## config.mk

```make
export PLATFORM = asap7
export DESIGN_NAME = issueint_pipe
export DESIGN_NICKNAME = d
export VERILOG_FILES = /design/src/rtl/issueint_pkg.sv /design/src/rtl/issueint_alu.sv /design/src/rtl/issueint_pipe.sv
export SDC_FILE = /design/constraint.sdc
export NUM_CORES = 1
export LEC_CHECK = 0
export BUFFER_PORTS_ARGS = -buffer_cell BUFx2_ASAP7_75t_R
export CORE_AREA = 2 2 25.8 26
export CORNER = WC
export DETAILED_ROUTE_END_ITERATION = 12
export DIE_AREA = 0 0 27.8 28
export SYNTH_ARGS = -nofsm -noshare
export SYNTH_HDL_FRONTEND = slang
export SYNTH_HIERARCHICAL = 1
export SYNTH_MINIMUM_KEEP_SIZE = 0
export SYNTH_SLANG_ARGS = --single-unit
```

## constraint.sdc

```tcl
# times in ps, capacitances in fF
create_clock -name clk -period 1639 [get_ports clk]
set_input_delay 245.85 -clock clk [delete_from_list [all_inputs] [get_ports clk]]
set_output_delay 245.85 -clock clk [all_outputs]
set_load 2 [all_outputs]
```

## src/rtl/issueint_pkg.sv

```systemverilog
// Shared opcode encodings for the integer issue/execute unit.
package issueint_pkg;

   localparam int unsigned OPC_W = 4;

   typedef logic [OPC_W-1:0] opc_t;

   localparam opc_t OPC_ADD  = 4'b0000;
   localparam opc_t OPC_ADDU = 4'b0001;
   localparam opc_t OPC_SUB  = 4'b0010;
   localparam opc_t OPC_SUBU = 4'b0011;
   localparam opc_t OPC_AND  = 4'b0100;
   localparam opc_t OPC_OR   = 4'b0101;
   localparam opc_t OPC_NOR  = 4'b0111;
   localparam opc_t OPC_SLT  = 4'b1010;
   localparam opc_t OPC_SLTU = 4'b1011;

endpackage

```

## src/rtl/issueint_alu.sv

```systemverilog
// Combinational integer ALU: result, carry/no-borrow and signed overflow.
module issueint_alu
   import issueint_pkg::*;
#(
   parameter int unsigned DATA_W = 32
) (
   input  opc_t              i_opcode,
   input  logic [DATA_W-1:0] i_a,
   input  logic [DATA_W-1:0] i_b,
   output logic [DATA_W-1:0] o_data,
   output logic              o_carry,
   output logic              o_ovf
);

   localparam int unsigned MSB = DATA_W - 1;

   logic [DATA_W:0] w_sum;
   logic [DATA_W:0] w_diff;
   logic            w_slt;
   logic            w_sltu;

   // Top bit of w_diff is the borrow out of the unsigned subtraction.
   assign w_sum  = {1'b0, i_a} + {1'b0, i_b};
   assign w_diff = {1'b0, i_a} - {1'b0, i_b};
   assign w_slt  = $signed(i_a) < $signed(i_b);
   assign w_sltu = i_a < i_b;

   always_comb begin
      o_data  = '0;
      o_carry = 1'b0;
      o_ovf   = 1'b0;
      case (i_opcode)
         OPC_ADD: begin
            o_data  = w_sum[MSB:0];
            o_carry = w_sum[DATA_W];
            o_ovf   = (i_a[MSB] == i_b[MSB]) && (w_sum[MSB] != i_a[MSB]);
         end
         OPC_ADDU: begin
            o_data  = w_sum[MSB:0];
            o_carry = w_sum[DATA_W];
         end
         OPC_SUB: begin
            o_data  = w_diff[MSB:0];
            o_carry = ~w_diff[DATA_W];
            o_ovf   = (i_a[MSB] != i_b[MSB]) && (w_diff[MSB] != i_a[MSB]);
         end
         OPC_SUBU: begin
            o_data  = w_diff[MSB:0];
            o_carry = ~w_diff[DATA_W];
         end
         OPC_AND:  o_data = i_a & i_b;
         OPC_OR:   o_data = i_a | i_b;
         OPC_NOR:  o_data = ~(i_a | i_b);
         OPC_SLT:  o_data = {{(DATA_W-1){1'b0}}, w_slt};
         OPC_SLTU: o_data = {{(DATA_W-1){1'b0}}, w_sltu};
         default: ;
      endcase
   end

endmodule

```

## src/rtl/issueint_pipe.sv

```systemverilog
// Elastic STAGES-deep integer execute pipe feeding the CDB arbiter.
// Optional squash of all in-flight ops via the flush port under `ISSUEINT_FLUSH_EN.
module issueint_pipe
   import issueint_pkg::*;
#(
   parameter int unsigned DATA_W = 32,
   parameter int unsigned TAG_W  = 6,
   parameter int unsigned STAGES = 2
) (
   input  logic              clk,
   input  logic              reset,
   input  logic              in_valid,
   output logic              in_ready,
   input  logic [OPC_W-1:0]  in_opcode,
   input  logic [DATA_W-1:0] in_rsdata,
   input  logic [DATA_W-1:0] in_rtdata,
   input  logic [TAG_W-1:0]  in_rdtag,
   output logic              out_valid,
   input  logic              out_ready,
   output logic [DATA_W-1:0] out_data,
   output logic [TAG_W-1:0]  out_rdtag,
   output logic              out_carry,
   output logic              out_overflow,
   output logic              busy
`ifdef ISSUEINT_FLUSH_EN
   ,
   input  logic              flush
`endif
);

   if (STAGES < 1 || STAGES > 4) begin : g_bad_stages
      $error("issueint_pipe: STAGES must be in 1..4");
   end
   if (DATA_W < 8) begin : g_bad_width
      $error("issueint_pipe: DATA_W must be at least 8");
   end

   logic [STAGES-1:0] r_v;
   logic [STAGES-1:0] r_carry;
   logic [STAGES-1:0] r_ovf;
   logic [DATA_W-1:0] r_data [STAGES];
   logic [TAG_W-1:0]  r_tag  [STAGES];

   logic [STAGES-1:0] w_ready;
   logic [DATA_W-1:0] w_alu_data;
   logic              w_alu_carry;
   logic              w_alu_ovf;
   logic              w_flush;

`ifdef ISSUEINT_FLUSH_EN
   assign w_flush = flush;
`else
   assign w_flush = 1'b0;
`endif

   issueint_alu #(.DATA_W(DATA_W)) u_alu (
      .i_opcode (in_opcode),
      .i_a      (in_rsdata),
      .i_b      (in_rtdata),
      .o_data   (w_alu_data),
      .o_carry  (w_alu_carry),
      .o_ovf    (w_alu_ovf)
   );

   genvar k;
   for (k = 0; k < STAGES; k++) begin : g_stage
      // Stage k may advance if the output drains or any stage from k onward is empty.
      assign w_ready[k] = out_ready | ~&r_v[STAGES-1:k];

      if (k == 0) begin : g_head
         always_ff @(posedge clk or posedge reset) begin
            if (reset) begin
               r_v[0]     <= 1'b0;
               r_data[0]  <= '0;
               r_tag[0]   <= '0;
               r_carry[0] <= 1'b0;
               r_ovf[0]   <= 1'b0;
            end else if (w_flush) begin
               r_v[0] <= 1'b0;
            end else if (w_ready[0]) begin
               r_v[0] <= in_valid;
               if (in_valid) begin
                  r_data[0]  <= w_alu_data;
                  r_tag[0]   <= in_rdtag;
                  r_carry[0] <= w_alu_carry;
                  r_ovf[0]   <= w_alu_ovf;
               end
            end
         end
      end else begin : g_delay
         always_ff @(posedge clk or posedge reset) begin
            if (reset) begin
               r_v[k]     <= 1'b0;
               r_data[k]  <= '0;
               r_tag[k]   <= '0;
               r_carry[k] <= 1'b0;
               r_ovf[k]   <= 1'b0;
            end else if (w_flush) begin
               r_v[k] <= 1'b0;
            end else if (w_ready[k]) begin
               r_v[k] <= r_v[k-1];
               if (r_v[k-1]) begin
                  r_data[k]  <= r_data[k-1];
                  r_tag[k]   <= r_tag[k-1];
                  r_carry[k] <= r_carry[k-1];
                  r_ovf[k]   <= r_ovf[k-1];
               end
            end
         end
      end
   end

   assign in_ready     = w_ready[0] & ~w_flush;
   assign out_valid    = r_v[STAGES-1];
   assign out_data     = r_data[STAGES-1];
   assign out_rdtag    = r_tag[STAGES-1];
   assign out_carry    = r_carry[STAGES-1];
   assign out_overflow = r_ovf[STAGES-1];
   assign busy         = |r_v;

endmodule

```

==> results of run 1 <==
-- worst paths after layout --
| kind | cells after the start | startpoint | slack (ps) | to |
|---|---|---|---|---|
| setup / recovery | 14 | in_rsdata[27] | 839 | r_data[63] |
| hold / removal | 2 | out_rdtag[1] | 106 | out_rdtag[1] |
| setup reg to reg | 4 | r_v[0] | 1070 | r_data[38] |
| hold reg to reg | 2 | out_rdtag[1] | 106 | out_rdtag[1] |
| max in group asynchronous | 3 | reset | 1203 | r_data[63] |
| min in group asynchronous | 2 | reset | 203 | out_data[15] |
-- routing by layer --
layer  global-route usage [%]  wire, um  vias to the layer above
M5                      2.303       221                        8
M4                      1.869       394                      112
M2                      12.74      1435                     6067
M1                          -         -                     4129
M7                          0         0                        -
M3                      10.38      1665                      560
M6                          0         0                        0
-- cell usage after synthesis (all sizes together) (5+ instances only) --
cell / count / area share (%)
MAJ: 51 / 4.8
NOR2: 58 / 3.6
OA22: 7 / 0.73
XNOR2: 38 / 4.4
AO211: 7 / 1.2
AND4: 7 / 0.51
AOI21: 10 / 0.83
NAND2: 37 / 2.4
AND2: 91 / 5.7
AO21: 88 / 5.5
DFFASRHQN: 82 / 22
OA21: 116 / 8.4
XOR2: 26 / 3.0
OA211: 45 / 3.7
OR2: 68 / 4.2
OAI21: 14 / 1.2
AND3: 28 / 1.7
OA31: 5 / 0.78
BUF: 122 / 7.4
AOI211: 8 / 1.0
AOI221: 5 / 0.73
AO221: 44 / 4.6
INV: 140 / 4.4
OR3: 57 / 3.6
AO32: 6 / 0.50
-- cells in the final DEF, fill, tap and decap left out, drive strengths merged, types with 8 or more instances in the layout --
cell type	n
OR2	68
AO221	44
AOI211	8
OA211	45
XNOR2	38
OA21	116
XOR2	26
AO21	88
NAND2	37
NOR2	58
OR3	57
AND3	28
AND2	91
TIEHI	82
BUF	140
AOI21	10
DFFASRHQN	82
OAI21	14
MAJ	51
INV	143
-- sequential cells by signal (all words and copies together), names as in the netlist --
register / count
out_data: 32
out_valid: 1
out_rdtag: 6
r_tag: 6
r_carry: 1
out_overflow: 1
r_ovf: 1
r_data: 32
r_v: 1
out_carry: 1
-- area by class of cell --
class	instances	area, um^2
Inverter	140	6.167
Timing Repair Buffer	127	9.258
Tie cell	82	3.587
Multi-Input combinational cell	841	92.58
Sequential cell	82	31.08
Fill cell	2613	413.0
Clock inverter	3	0.2479
Clock buffer	13	2.202
Tap cell	176	5.132
-- tightest hold or removal path: cells and delay by family, from the launching register on --
kind	cells	cell delay, ps
AO/OA/AOI/OAI	1	36
buffers and inverters	1	16
flip-flops	1	79
-- power by group through the flow --
stage | registers [mW] | logic, mW | clock network (mW)
floorplan | 0.0577 | 0.0849 | 0
finish | 0.0568 | 0.0964 | 0.0375
global placement | 0.0577 | 0.0964 | 0
detailed placement | 0.0578 | 0.0971 | 0
global route | 0.0572 | 0.102 | 0.0399
CTS | 0.0568 | 0.0973 | 0.0384
-- cells by family (layout without fill, tap and decap cells) --
family,count (synthesis),after routing,synth area share [%]
adder cells (fa/ha/maj),54,54,5.210
other,1,82,0.03120
XOR/XNOR,64,64,7.384
buffers and inverters,262,283,11.76
flip-flops,82,82,22.17
AO/OA/AOI/OAI,365,365,30.51
AND/OR/NAND/NOR,358,358,22.93
==> flow_summary.rst, run 1 <==
.. list-table::
   :header-rows: 1

   * - Metric
     - Value
   * - Final cell utilization of the core
     - a little over a quarter
   * - Horizontal extent of the die
     - 27.80 um
   * - Warnings, synthesis
     - 33
   * - Summed instance area of the synthesized netlist
     - about 140 um^2
   * - Count of state elements after synthesis
     - 82
   * - Number of maximum-capacitance violations
     - 0
   * - Max incr delay on CP
     - 60 ps
   * - Area of the core
     - 563.3 um^2
   * - Worst hold-check path type
     - register to register
   * - Clock-pin slew reported for the worst setup and hold paths after clock tree synthesis
     - 25 ps
   * - Post-route cell area
     - 150.3 um^2
   * - Crit share post-route
     - 48.84%
   * - Capturing element type of the critical path
     - register
   * - Cell row count
     - 88
   * - Ordered cell list for the critical path
     - BUFx2, XNOR2x1, NAND2x2, OR3x1, OA22x2, OA221x2, OA211x2, OA21x2, FAx1, AO32x1, OR3x1, AO21x1, OA21x2, OA21x2
   * - Port Buffer Count
     - 120
   * - CTS tree
     - done
   * - Critical Path Most Common Cell
     - OA21x2_ASAP7_75t_R
   * - Worst relative slew slack
     - 16.76%
   * - Mean Syn Cell Area
     - 0.1182 um^2
   * - Number of buffers added by the clock tree synthesis step
     - 9
   * - Leak pwr
     - 1465 nW
   * - Via total after detailed routing
     - about 11000
   * - DRC Markers
     - 0
   * - Number of standard cells in the final layout excluding fillers
     - roughly 1500
   * - Status
     - finished, final reports clean
   * - DRT iter0 DRCs
     - 293
   * - Clock skew
     - 5.111 ps
   * - CP max FO
     - 8
   * - Vertical die dimension
     - 28 um
   * - Setup Crit Path Kind
     - input pin to register
   * - Synth cell types
     - 47
   * - Overall fraction of global-route tracks in use
     - between 5 and 6%
   * - Clock root buffer
     - BUFx8_ASAP7_75t_R
   * - Total of cells resized after clock tree synthesis
     - 0
   * - Achievable Freq
     - 1.249 GHz
   * - Buffer levels on the longest clock path
     - 2
   * - Clock period minus worst slack
     - 800.4 ps
   * - Detailed-router iteration count before antenna repair
     - 5
   * - Htree depth
     - 3
   * - Post-place instance area
     - 147.8 um^2
   * - Worst VDD drop
     - 409.8 uV
   * - Number of nets in the layout
     - 1364
   * - Switching pwr
     - ~0.067 mW
   * - Post-route worst hold slack
     - 105.5 ps
   * - RSZ-0062 raised after global routing
     - no
   * - Required time of the critical path
     - 1706 ps
   * - Maximum number of pins on one net before global-route repair
     - 55
   * - Worst path top cell family by delay
     - compound AO/OA/AOI/OAI gates
   * - Comb power frac
     - between 50% and 60%
   * - Clock power share
     - around a fifth
   * - Number of buffers inserted for hold repair after clock tree synthesis
     - 0
   * - Skew-Pair Late Insertion Delay
     - between 70 and 80 ps
   * - Worst setup SP type
     - input pin
   * - Slowest cell on the critical path
     - OR3x1_ASAP7_75t_R
   * - Fraction of layout cells with a size suffix above 1
     - a little under half
   * - Net switching share of the total power
     - 35.14%
   * - Summed negative setup slack over all endpoints
     - 0 ps
   * - Proportion of register bits with asynchronous set or reset after synthesis
     - 100.0%
   * - Min setup slack post-route
     - approximately 840 ps
   * - Number of nets still failing antenna checks after routing
     - 0
   * - Final total power
     - 0.1907 mW
   * - Leftover overflow at the end of global routing
     - 0
   * - CP bufs+invs
     - 1
   * - Postcts setup bufs
     - 0
   * - Final antenna diode count
     - 0
   * - Die Area
     - around 780 um^2
   * - Final Wtd Congestion
     - 0.5593
   * - IO Pins
     - 121
   * - Vias per std cell
     - 7.429
   * - First-pass GRT wire length
     - ~5.5 mm
   * - Slew Limit Fails
     - 0
   * - Area growth from synthesis to layout
     - 7.175%
   * - Placed instance count
     - 1448
   * - Cell Pwr Density
     - 1269 nW/um^2
   * - Number of hold violations in the final report
     - 0
   * - Sequential fraction of the synthesis area
     - 22.17%
   * - Post-detailed-route wirelength per cell
     - 2.539 um
   * - Actual transition at the worst max-transition pin
     - 266.4 ps
   * - Predominant post-synthesis flop cell
     - DFFASRHQNx1_ASAP7_75t_R
   * - Endpoints failing setup
     - 0
   * - Internal power summed over all cells
     - 0.1222 mW
   * - Starting density of the core
     - 24.89%
   * - Vias in the first global route
     - between 9000 and 10000
   * - Dpl hpwl
     - 2.961 mm
   * - Crit path DAT
     - between 800 and 900 ps
   * - Instance count of the mapped netlist
     - 1186
   * - Post-Place Worst Slack
     - 761.5 ps
   * - Total wire length after detailed routing
     - around 3.7 mm
   * - Relative contribution of sequential cells to total power
     - 29.8%
   * - Clock Sink Count
     - 82
Power figures use the tool's default switching activity.
==> run 2, diff against run 1 <==
==> constraint.sdc (replaced) <==
# times in ps, capacitances in fF
create_clock -name clk -period 690 [get_ports clk]
set_input_delay 103.5 -clock clk [delete_from_list [all_inputs] [get_ports clk]]
set_output_delay 103.5 -clock clk [all_outputs]
set_load 2 [all_outputs]
==> flow_summary.rst, run 2 (synthesis results as in run 1) <==
.. list-table::
   :header-rows: 1

   * - Metric
     - Value
   * - Relative contribution of sequential cells to total power
     - between 20 and 30%
   * - Clock root buffer
     - BUFx8_ASAP7_75t_R
   * - Worst relative slew slack
     - 19.88%
   * - Worst VDD drop
     - 1135 uV
   * - Port Buffer Count
     - 120
   * - RSZ-0062 raised after global routing
     - no
   * - Leftover overflow at the end of global routing
     - 0
   * - Total wire length after detailed routing
     - 3.889 mm
   * - Number of nets in the layout
     - 1448
   * - Wire length on M3
     - 1.761 mm
   * - Filler Cells Inserted
     - 2635
   * - Area growth from synthesis to layout
     - 12.01%
   * - Commonest cells after routing, fill and taps aside
     - BUFx2_ASAP7_75t_R, INVx1_ASAP7_75t_R, OA21x2_ASAP7_75t_R
   * - Capturing element type of the critical path
     - register
   * - Crit path DAT
     - 687 ps
   * - M2 Routed Length
     - 1.499 mm
   * - Detailed-router iteration count before antenna repair
     - 4
   * - Startpoint of the worst-slack reg-to-reg timing path
     - r_v[0]
   * - Final antenna diode count
     - 0
   * - Endpoints failing setup
     - 0
   * - Crit share post-route
     - between 80% and 90%
   * - Setup Crit Path Kind
     - input pin to register
   * - Slew Limit Fails
     - 0
   * - Total of cells resized after clock tree synthesis
     - 0
   * - Final total power
     - between 0.4 and 0.5 mW
   * - Switching pwr
     - 0.1691 mW
   * - Number of buffers inserted for hold repair after clock tree synthesis
     - 0
   * - Number of hold violations in the final report
     - 0
   * - Leading cell type in the layout, fill and taps excluded
     - BUFx2_ASAP7_75t_R
   * - Via total after detailed routing
     - about 11000
   * - Cell Pwr Density
     - around 3000 nW/um^2
   * - Startpoint of the worst setup timing path
     - in_rtdata[0]
   * - Min setup slack post-route
     - 74.43 ps
   * - CTS tree
     - done
   * - Hold Crit Endpoint
     - out_valid
   * - Horizontal extent of the die
     - 27.80 um
   * - Clock skew
     - 5.077 ps
   * - Worst hold-check path type
     - input pin to register
   * - Post-route worst hold slack
     - 44.26 ps
   * - IO Pins
     - approximately 120
   * - Status
     - finished, final reports clean
   * - Post-Place Worst Slack
     - -5.708 ps
   * - Start point of the worst min-delay path
     - out_ready
   * - Worst setup SP type
     - input pin
   * - Die Area
     - slightly below 800 um^2
   * - Buffer levels on the longest clock path
     - 2
   * - Fraction of layout cells with a size suffix above 1
     - roughly 50%
   * - Number of nets still failing antenna checks after routing
     - 0
   * - Count of cells along the worst hold path
     - 2
   * - Htree depth
     - 3
   * - CP max FO
     - 4
   * - Vias per std cell
     - 7.190
   * - Net switching share of the total power
     - a little under two fifths
   * - Overall fraction of global-route tracks in use
     - 5.828%
   * - Post-detailed-route wirelength per cell
     - 2.512 um
   * - Summed negative setup slack over all endpoints
     - 0 ps
   * - Reg-to-reg critical path endpoint
     - r_data[36]
   * - Number of cell instances on the worst register-to-register path
     - 4
   * - Number of buffers added by the clock tree synthesis step
     - 9
   * - Internal power summed over all cells
     - 0.2876 mW
   * - DRT iter0 DRCs
     - slightly above 300
   * - Cell row count
     - 88
   * - Required time of the critical path
     - 761 ps
   * - M4 routed WL
     - 429 um
   * - Comb power frac
     - 51.8%
   * - Area of the core
     - 563.3 um^2
   * - First-pass GRT wire length
     - 5.745 mm
   * - Clock power share
     - 18.8%
   * - Clock period minus worst slack
     - 615.6 ps
   * - Final Wtd Congestion
     - 0.5839
   * - Final cell utilization of the core
     - 27.88%
   * - Number of maximum-capacitance violations
     - 0
   * - Dpl hpwl
     - 3.139 mm
   * - Vias in the first global route
     - 10100
   * - Starting density of the core
     - 24.89%
   * - Vertical die dimension
     - 28 um
   * - Leak pwr
     - 1550 nW
   * - Postcts setup bufs
     - 0
   * - Maximum number of pins on one net before global-route repair
     - 61
   * - Achievable Freq
     - roughly 1.6 GHz
   * - Clock-pin slew reported for the worst setup and hold paths after clock tree synthesis
     - ~28 ps
   * - DRC Markers
     - 0
   * - Reg2reg setup slack
     - approximately 180 ps
   * - Clock Sink Count
     - 82
   * - Actual transition at the worst max-transition pin
     - 256.4 ps
   * - Skew-Pair Late Insertion Delay
     - 79 ps
## run 2: changes by cell type in the layout (fill, tap and decap cells not counted), sizes merged
cell / previous run / this run
CKINVDC: 0 / 3
INV: 143 / 144
BUF: 140 / 220
## run 2: power by group through the flow
| stage | Sequential (mW) | Combinational [mW] | Clock, mW |
|---|---|---|---|
| after floorplan | 0.137 | 0.200 | 0 |
| after detailed placement | 0.137 | 0.238 | 0 |
| final | 0.135 | 0.238 | 0.0861 |
| after CTS | 0.135 | 0.239 | 0.0881 |
| after global routing | 0.136 | 0.251 | 0.0914 |
| after global placement | 0.137 | 0.237 | 0 |
## run 2: worst max path at each step
stage | to
floorplan | r_data[63]
global placement | r_data[58]
detailed placement | r_data[58]
CTS | r_data[58]
global route | r_data[58]
finish | r_data[58]
## run 2: cell type report
cell class / count / area, um^2 / share of cell area (%)
timing repair buffer: 211 / 15.57 / 9.915
clock buffer: 9 / 1.575 / 1.003
tie: 82 / 3.587 / 2.284
multi-input combinational: 841 / 92.58 / 58.95
sequential: 82 / 31.08 / 19.79
inverter: 140 / 6.167 / 3.927
clock inverter: 7 / 1.341 / 0.8541
tap: 176 / 5.132 / 3.268
## run 2: critical path: stages
cell,delay [ps]
BUFx2_ASAP7_75t_R,29
INVx1_ASAP7_75t_R,26
NOR2x1_ASAP7_75t_R,27
FAx1_ASAP7_75t_R,39
OR2x2_ASAP7_75t_R,45
AO221x1_ASAP7_75t_R,49
AO32x1_ASAP7_75t_R,55
AO221x1_ASAP7_75t_R,54
AO21x1_ASAP7_75t_R,42
AO21x2_ASAP7_75t_R,50
AND3x1_ASAP7_75t_R,29
OR5x1_ASAP7_75t_R,67
AND2x2_ASAP7_75t_R,33
OA21x2_ASAP7_75t_R,35
## run 2: metal layers
layer / share of wire (%) / global-route usage (%) / vias up
M1: - / - / 4296
M2: 39 / 13.20 / 6200
M3: 45 / 11.02 / 539
M4: 11 / 2.142 / 95
M5: 5.1 / 2.161 / 0
M6: 0 / 0 / 0
M7: 0 / 0 / -
## run 2: metrics by stage
| step | area (um^2) | instances |
|---|---|---|
| 3_5_place_dp | 154.1 | 1532 |
| 3_3_place_gp | 154.1 | 1532 |
| 4_1_cts | 157.0 | 1548 |
| 5_1_grt | 157.0 | 1548 |
| 2_1_floorplan | 143.7 | 1267 |
| 6_report | 157.0 | 1548 |
==> run 3, diff against run 2 <==
--- a/config.mk
+++ b/config.mk
@@ -5,11 +5,12 @@
 export SDC_FILE = /design/constraint.sdc
 export NUM_CORES = 1
 export LEC_CHECK = 0
+export ABC_AREA = 1
 export BUFFER_PORTS_ARGS = -buffer_cell BUFx2_ASAP7_75t_R
-export CORE_AREA = 2 2 25.8 26
+export CORE_AREA = 2 2 27.3 27.5
 export CORNER = WC
 export DETAILED_ROUTE_END_ITERATION = 12
-export DIE_AREA = 0 0 27.8 28
+export DIE_AREA = 0 0 29.3 29.5
 export SYNTH_ARGS = -nofsm -noshare
 export SYNTH_HDL_FRONTEND = slang
 export SYNTH_HIERARCHICAL = 1
==> flow_summary.rst, run 3 <==
.. list-table::
   :header-rows: 1

   * - Metric
     - Value
   * - Comb power frac
     - between 50% and 60%
   * - Filler Cells Inserted
     - 3002
   * - Area growth from synthesis to layout
     - 12.82%
   * - Area leader, netlist
     - DFFASRHQNx1_ASAP7_75t_R
   * - Dpl hpwl
     - about 3.6 mm
   * - Number of buffers added by the clock tree synthesis step
     - 9
   * - Buffer levels on the longest clock path
     - 2
   * - Proportion of register bits with asynchronous set or reset after synthesis
     - 100.0%
   * - Clock Sink Count
     - 82
   * - M2 Routed Length
     - ~1.7 mm
   * - Required time of the critical path
     - 737 ps
   * - Count of cells along the worst hold path
     - 2
   * - Number of buffers inserted for hold repair after clock tree synthesis
     - 0
   * - Starting density of the core
     - 24.90%
   * - Via total after detailed routing
     - 12070
   * - Warnings, synthesis
     - 33
   * - Synth cell types
     - 42
   * - Final Wtd Congestion
     - 0.5675
   * - Skew-Pair Late Insertion Delay
     - 79 ps
   * - Postcts setup bufs
     - 0
   * - Cell with the most instances after synthesis
     - INVx1_ASAP7_75t_R
   * - Hold Crit Endpoint
     - out_valid
   * - Worst VDD drop
     - approximately 1000 uV
   * - CTS tree
     - done
   * - Cell Pwr Density
     - 2467 nW/um^2
   * - Slew Limit Fails
     - 0
   * - Number of maximum-capacitance violations
     - 0
   * - Crit share post-route
     - 86.45%
   * - Number of standard cells in the final layout excluding fillers
     - 1861
   * - Area share of the largest cell type after synthesis
     - 19.71%
   * - Fraction of layout cells with a size suffix above 1
     - 29.91%
   * - Placed instance count
     - approximately 1800
   * - Switching pwr
     - 0.1994 mW
   * - Vias per std cell
     - 6.484
   * - Crit path DAT
     - around 640 ps
   * - Summed negative setup slack over all endpoints
     - 0 ps
   * - Startpoint of the worst-slack reg-to-reg timing path
     - out_valid
   * - Clock power share
     - 18.8%
   * - IO Pins
     - 121
   * - Achievable Freq
     - around 1.7 GHz
   * - RSZ-0062 raised after global routing
     - no
   * - Number of nets in the layout
     - about 1700
   * - Max incr delay on CP
     - between 70 and 80 ps
   * - Total wire length after detailed routing
     - 4.155 mm
   * - CP max FO
     - 5
   * - Number of hold violations in the final report
     - 0
   * - Reg-to-reg critical path endpoint
     - out_data[9]
   * - Slowest cell on the critical path
     - OR5x1_ASAP7_75t_R
   * - Total of cells resized after clock tree synthesis
     - 0
   * - Capturing element type of the critical path
     - register
   * - Vias in the first global route
     - roughly 11000
   * - Start point of the worst min-delay path
     - out_ready
   * - Post-route worst hold slack
     - 46.72 ps
   * - List of most frequent post-synthesis cells
     - INVx1_ASAP7_75t_R, NAND2x1_ASAP7_75t_R, OAI21x1_ASAP7_75t_R, NOR2x1_ASAP7_75t_R, AOI21x1_ASAP7_75t_R
   * - Relative contribution of sequential cells to total power
     - 26.5%
   * - Horizontal extent of the die
     - 29.30 um
   * - Clock-pin slew reported for the worst setup and hold paths after clock tree synthesis
     - 28 ps
   * - Setup Crit Path Kind
     - input pin to register
   * - Worst setup SP type
     - input pin
   * - Min setup slack post-route
     - 93.52 ps
   * - DRC Markers
     - 0
   * - Status
     - finished, final reports clean
   * - Worst relative slew slack
     - roughly a quarter
   * - Clock period minus worst slack
     - 596.5 ps
   * - Predominant post-synthesis flop cell
     - DFFASRHQNx1_ASAP7_75t_R
   * - Commonest cells after routing, fill and taps aside
     - INVx1_ASAP7_75t_R, NAND2x1_ASAP7_75t_R, OAI21x1_ASAP7_75t_R
   * - Final antenna diode count
     - 0
   * - Post-Place Worst Slack
     - 7.254 ps
   * - Die Area
     - 864.4 um^2
   * - Largest cells by area after synthesis
     - DFFASRHQNx1_ASAP7_75t_R, OAI21x1_ASAP7_75t_R, NAND2x1_ASAP7_75t_R
   * - Summed instance area of the synthesized netlist
     - 157.7 um^2
   * - Wire length on M3
     - about 1.9 mm
   * - First-pass GRT wire length
     - 6.263 mm
   * - Area of the core
     - 633.2 um^2
   * - Leftover overflow at the end of global routing
     - 0
   * - Number of cell instances on the worst register-to-register path
     - 5
   * - Port Buffer Count
     - 120
   * - Actual transition at the worst max-transition pin
     - about 240 ps
   * - Post-place instance area
     - 175.7 um^2
   * - Post-detailed-route wirelength per cell
     - roughly 2.2 um
   * - Leading cell type in the layout, fill and taps excluded
     - INVx1_ASAP7_75t_R
   * - Cell row count
     - 93
   * - Internal power summed over all cells
     - between 0.2 and 0.25 mW
   * - Count of state elements after synthesis
     - 82
   * - Post-route cell area
     - ~180 um^2
   * - Leak pwr
     - 1727 nW
   * - Endpoints failing setup
     - 0
   * - Vertical die dimension
     - about 30 um
   * - Mean Syn Cell Area
     - roughly 0.11 um^2
   * - Net switching share of the total power
     - 45.43%
   * - Detailed-router iteration count before antenna repair
     - 4
   * - Number of nets still failing antenna checks after routing
     - 0
   * - Instance count of the mapped netlist
     - 1411
   * - DRT iter0 DRCs
     - 146
   * - Sequential fraction of the synthesis area
     - 19.71%
   * - Maximum number of pins on one net before global-route repair
     - about 60
   * - Clock skew
     - 5.325 ps
   * - M4 routed WL
     - between 300 and 400 um
   * - Overall fraction of global-route tracks in use
     - 5.770%
   * - Worst hold-check path type
     - input pin to register
   * - Reg2reg setup slack
     - around 210 ps
   * - Clock root buffer
     - BUFx8_ASAP7_75t_R
   * - Ordered cell list for the critical path
     - BUFx2, XOR2x2, NOR2x1, INVx1, NOR2x1, AND2x2, AND2x2, INVx1, OAI21x1, INVx4, FAx1, OR5x1, OA21x2, OA211x2, OAI21x1, NAND2x1, NAND2x1
   * - Htree depth
     - 3
[run 3: cells by family (layout without fill, tap and decap cells)]
logic type / after synthesis / after routing / share of synthesized area [%]
adders and majority gates: 10 / 10 / 0.9709
AOI/OAI and AO/OA: 420 / 420 / 30.91
xor gates and xnor gates: 61 / 61 / 6.232
and+or+nand+nor: 510 / 510 / 30.43
buffers and inverters: 327 / 463 / 11.72
other: 1 / 82 / 0.02774
DFF: 82 / 82 / 19.71
[run 3: worst max path at each step]
| stage | start | slack [ps] | endpoint |
|---|---|---|---|
| final | in_rsdata[24] | 94 | r_data[32] |
| after global routing | in_rsdata[24] | 75 | r_data[32] |
| after CTS | in_rsdata[22] | 95 | r_data[32] |
| after detailed placement | in_rsdata[22] | 7 | r_data[32] |
| after global placement | in_rsdata[22] | 4 | r_data[32] |
| after floorplan | in_rtdata[15] | 45 | r_data[32] |
[run 3: per-stage QoR]
stage,utilization [%],total power [mW]
floorplan,-,0.3174
global placement,27.74,0.3584
detailed placement,27.74,0.3604
CTS,28.09,0.4432
global route,28.09,0.4601
finish,28.09,0.4389
[run 3: power groups by stage]
| stage | registers (mW) | clock network (mW) | logic [mW] |
|---|---|---|---|
| 3_5_place_dp | 0.119 | 0 | 0.242 |
| 6_report | 0.116 | 0.0823 | 0.240 |
| 4_1_cts | 0.117 | 0.0844 | 0.242 |
| 2_1_floorplan | 0.117 | 0 | 0.201 |
| 5_1_grt | 0.118 | 0.0881 | 0.254 |
| 3_3_place_gp | 0.118 | 0 | 0.240 |
[run 3: layout make-up]
| type | count | area [um^2] | share of cell area, % |
|---|---|---|---|
| flip-flops and latches | 82 | 31.08 | 17.47 |
| well taps | 233 | 6.794 | 3.819 |
| clock inverters | 7 | 0.6561 | 0.3688 |
| multi-input cells | 1001 | 108.1 | 60.76 |
| tie cells | 82 | 3.587 | 2.016 |
| repair buffers | 195 | 14.46 | 8.130 |
| clock buffers | 9 | 1.575 | 0.8852 |
| inverters | 252 | 11.65 | 6.549 |
[run 3: critical path: cells and delay by family]
| kind | cells | cell delay [ps] |
|---|---|---|
| and+or+nand+nor | 7 | 229 |
| AOI/OAI and AO/OA | 4 | 127 |
| buffers and inverters | 4 | 98 |
| xor gates and xnor gates | 1 | 57 |
| adders and majority gates | 1 | 26 |
[run 3: per-layer routing]
| layer | track usage (%) | part of all wire [%] |
|---|---|---|
| M4 | 1.477 | 8.5 |
| M3 | 11.06 | 46 |
| M5 | 2.223 | 5.5 |
| M7 | 0 | 0 |
| M6 | 0 | 0 |
| M2 | 13.41 | 40 |
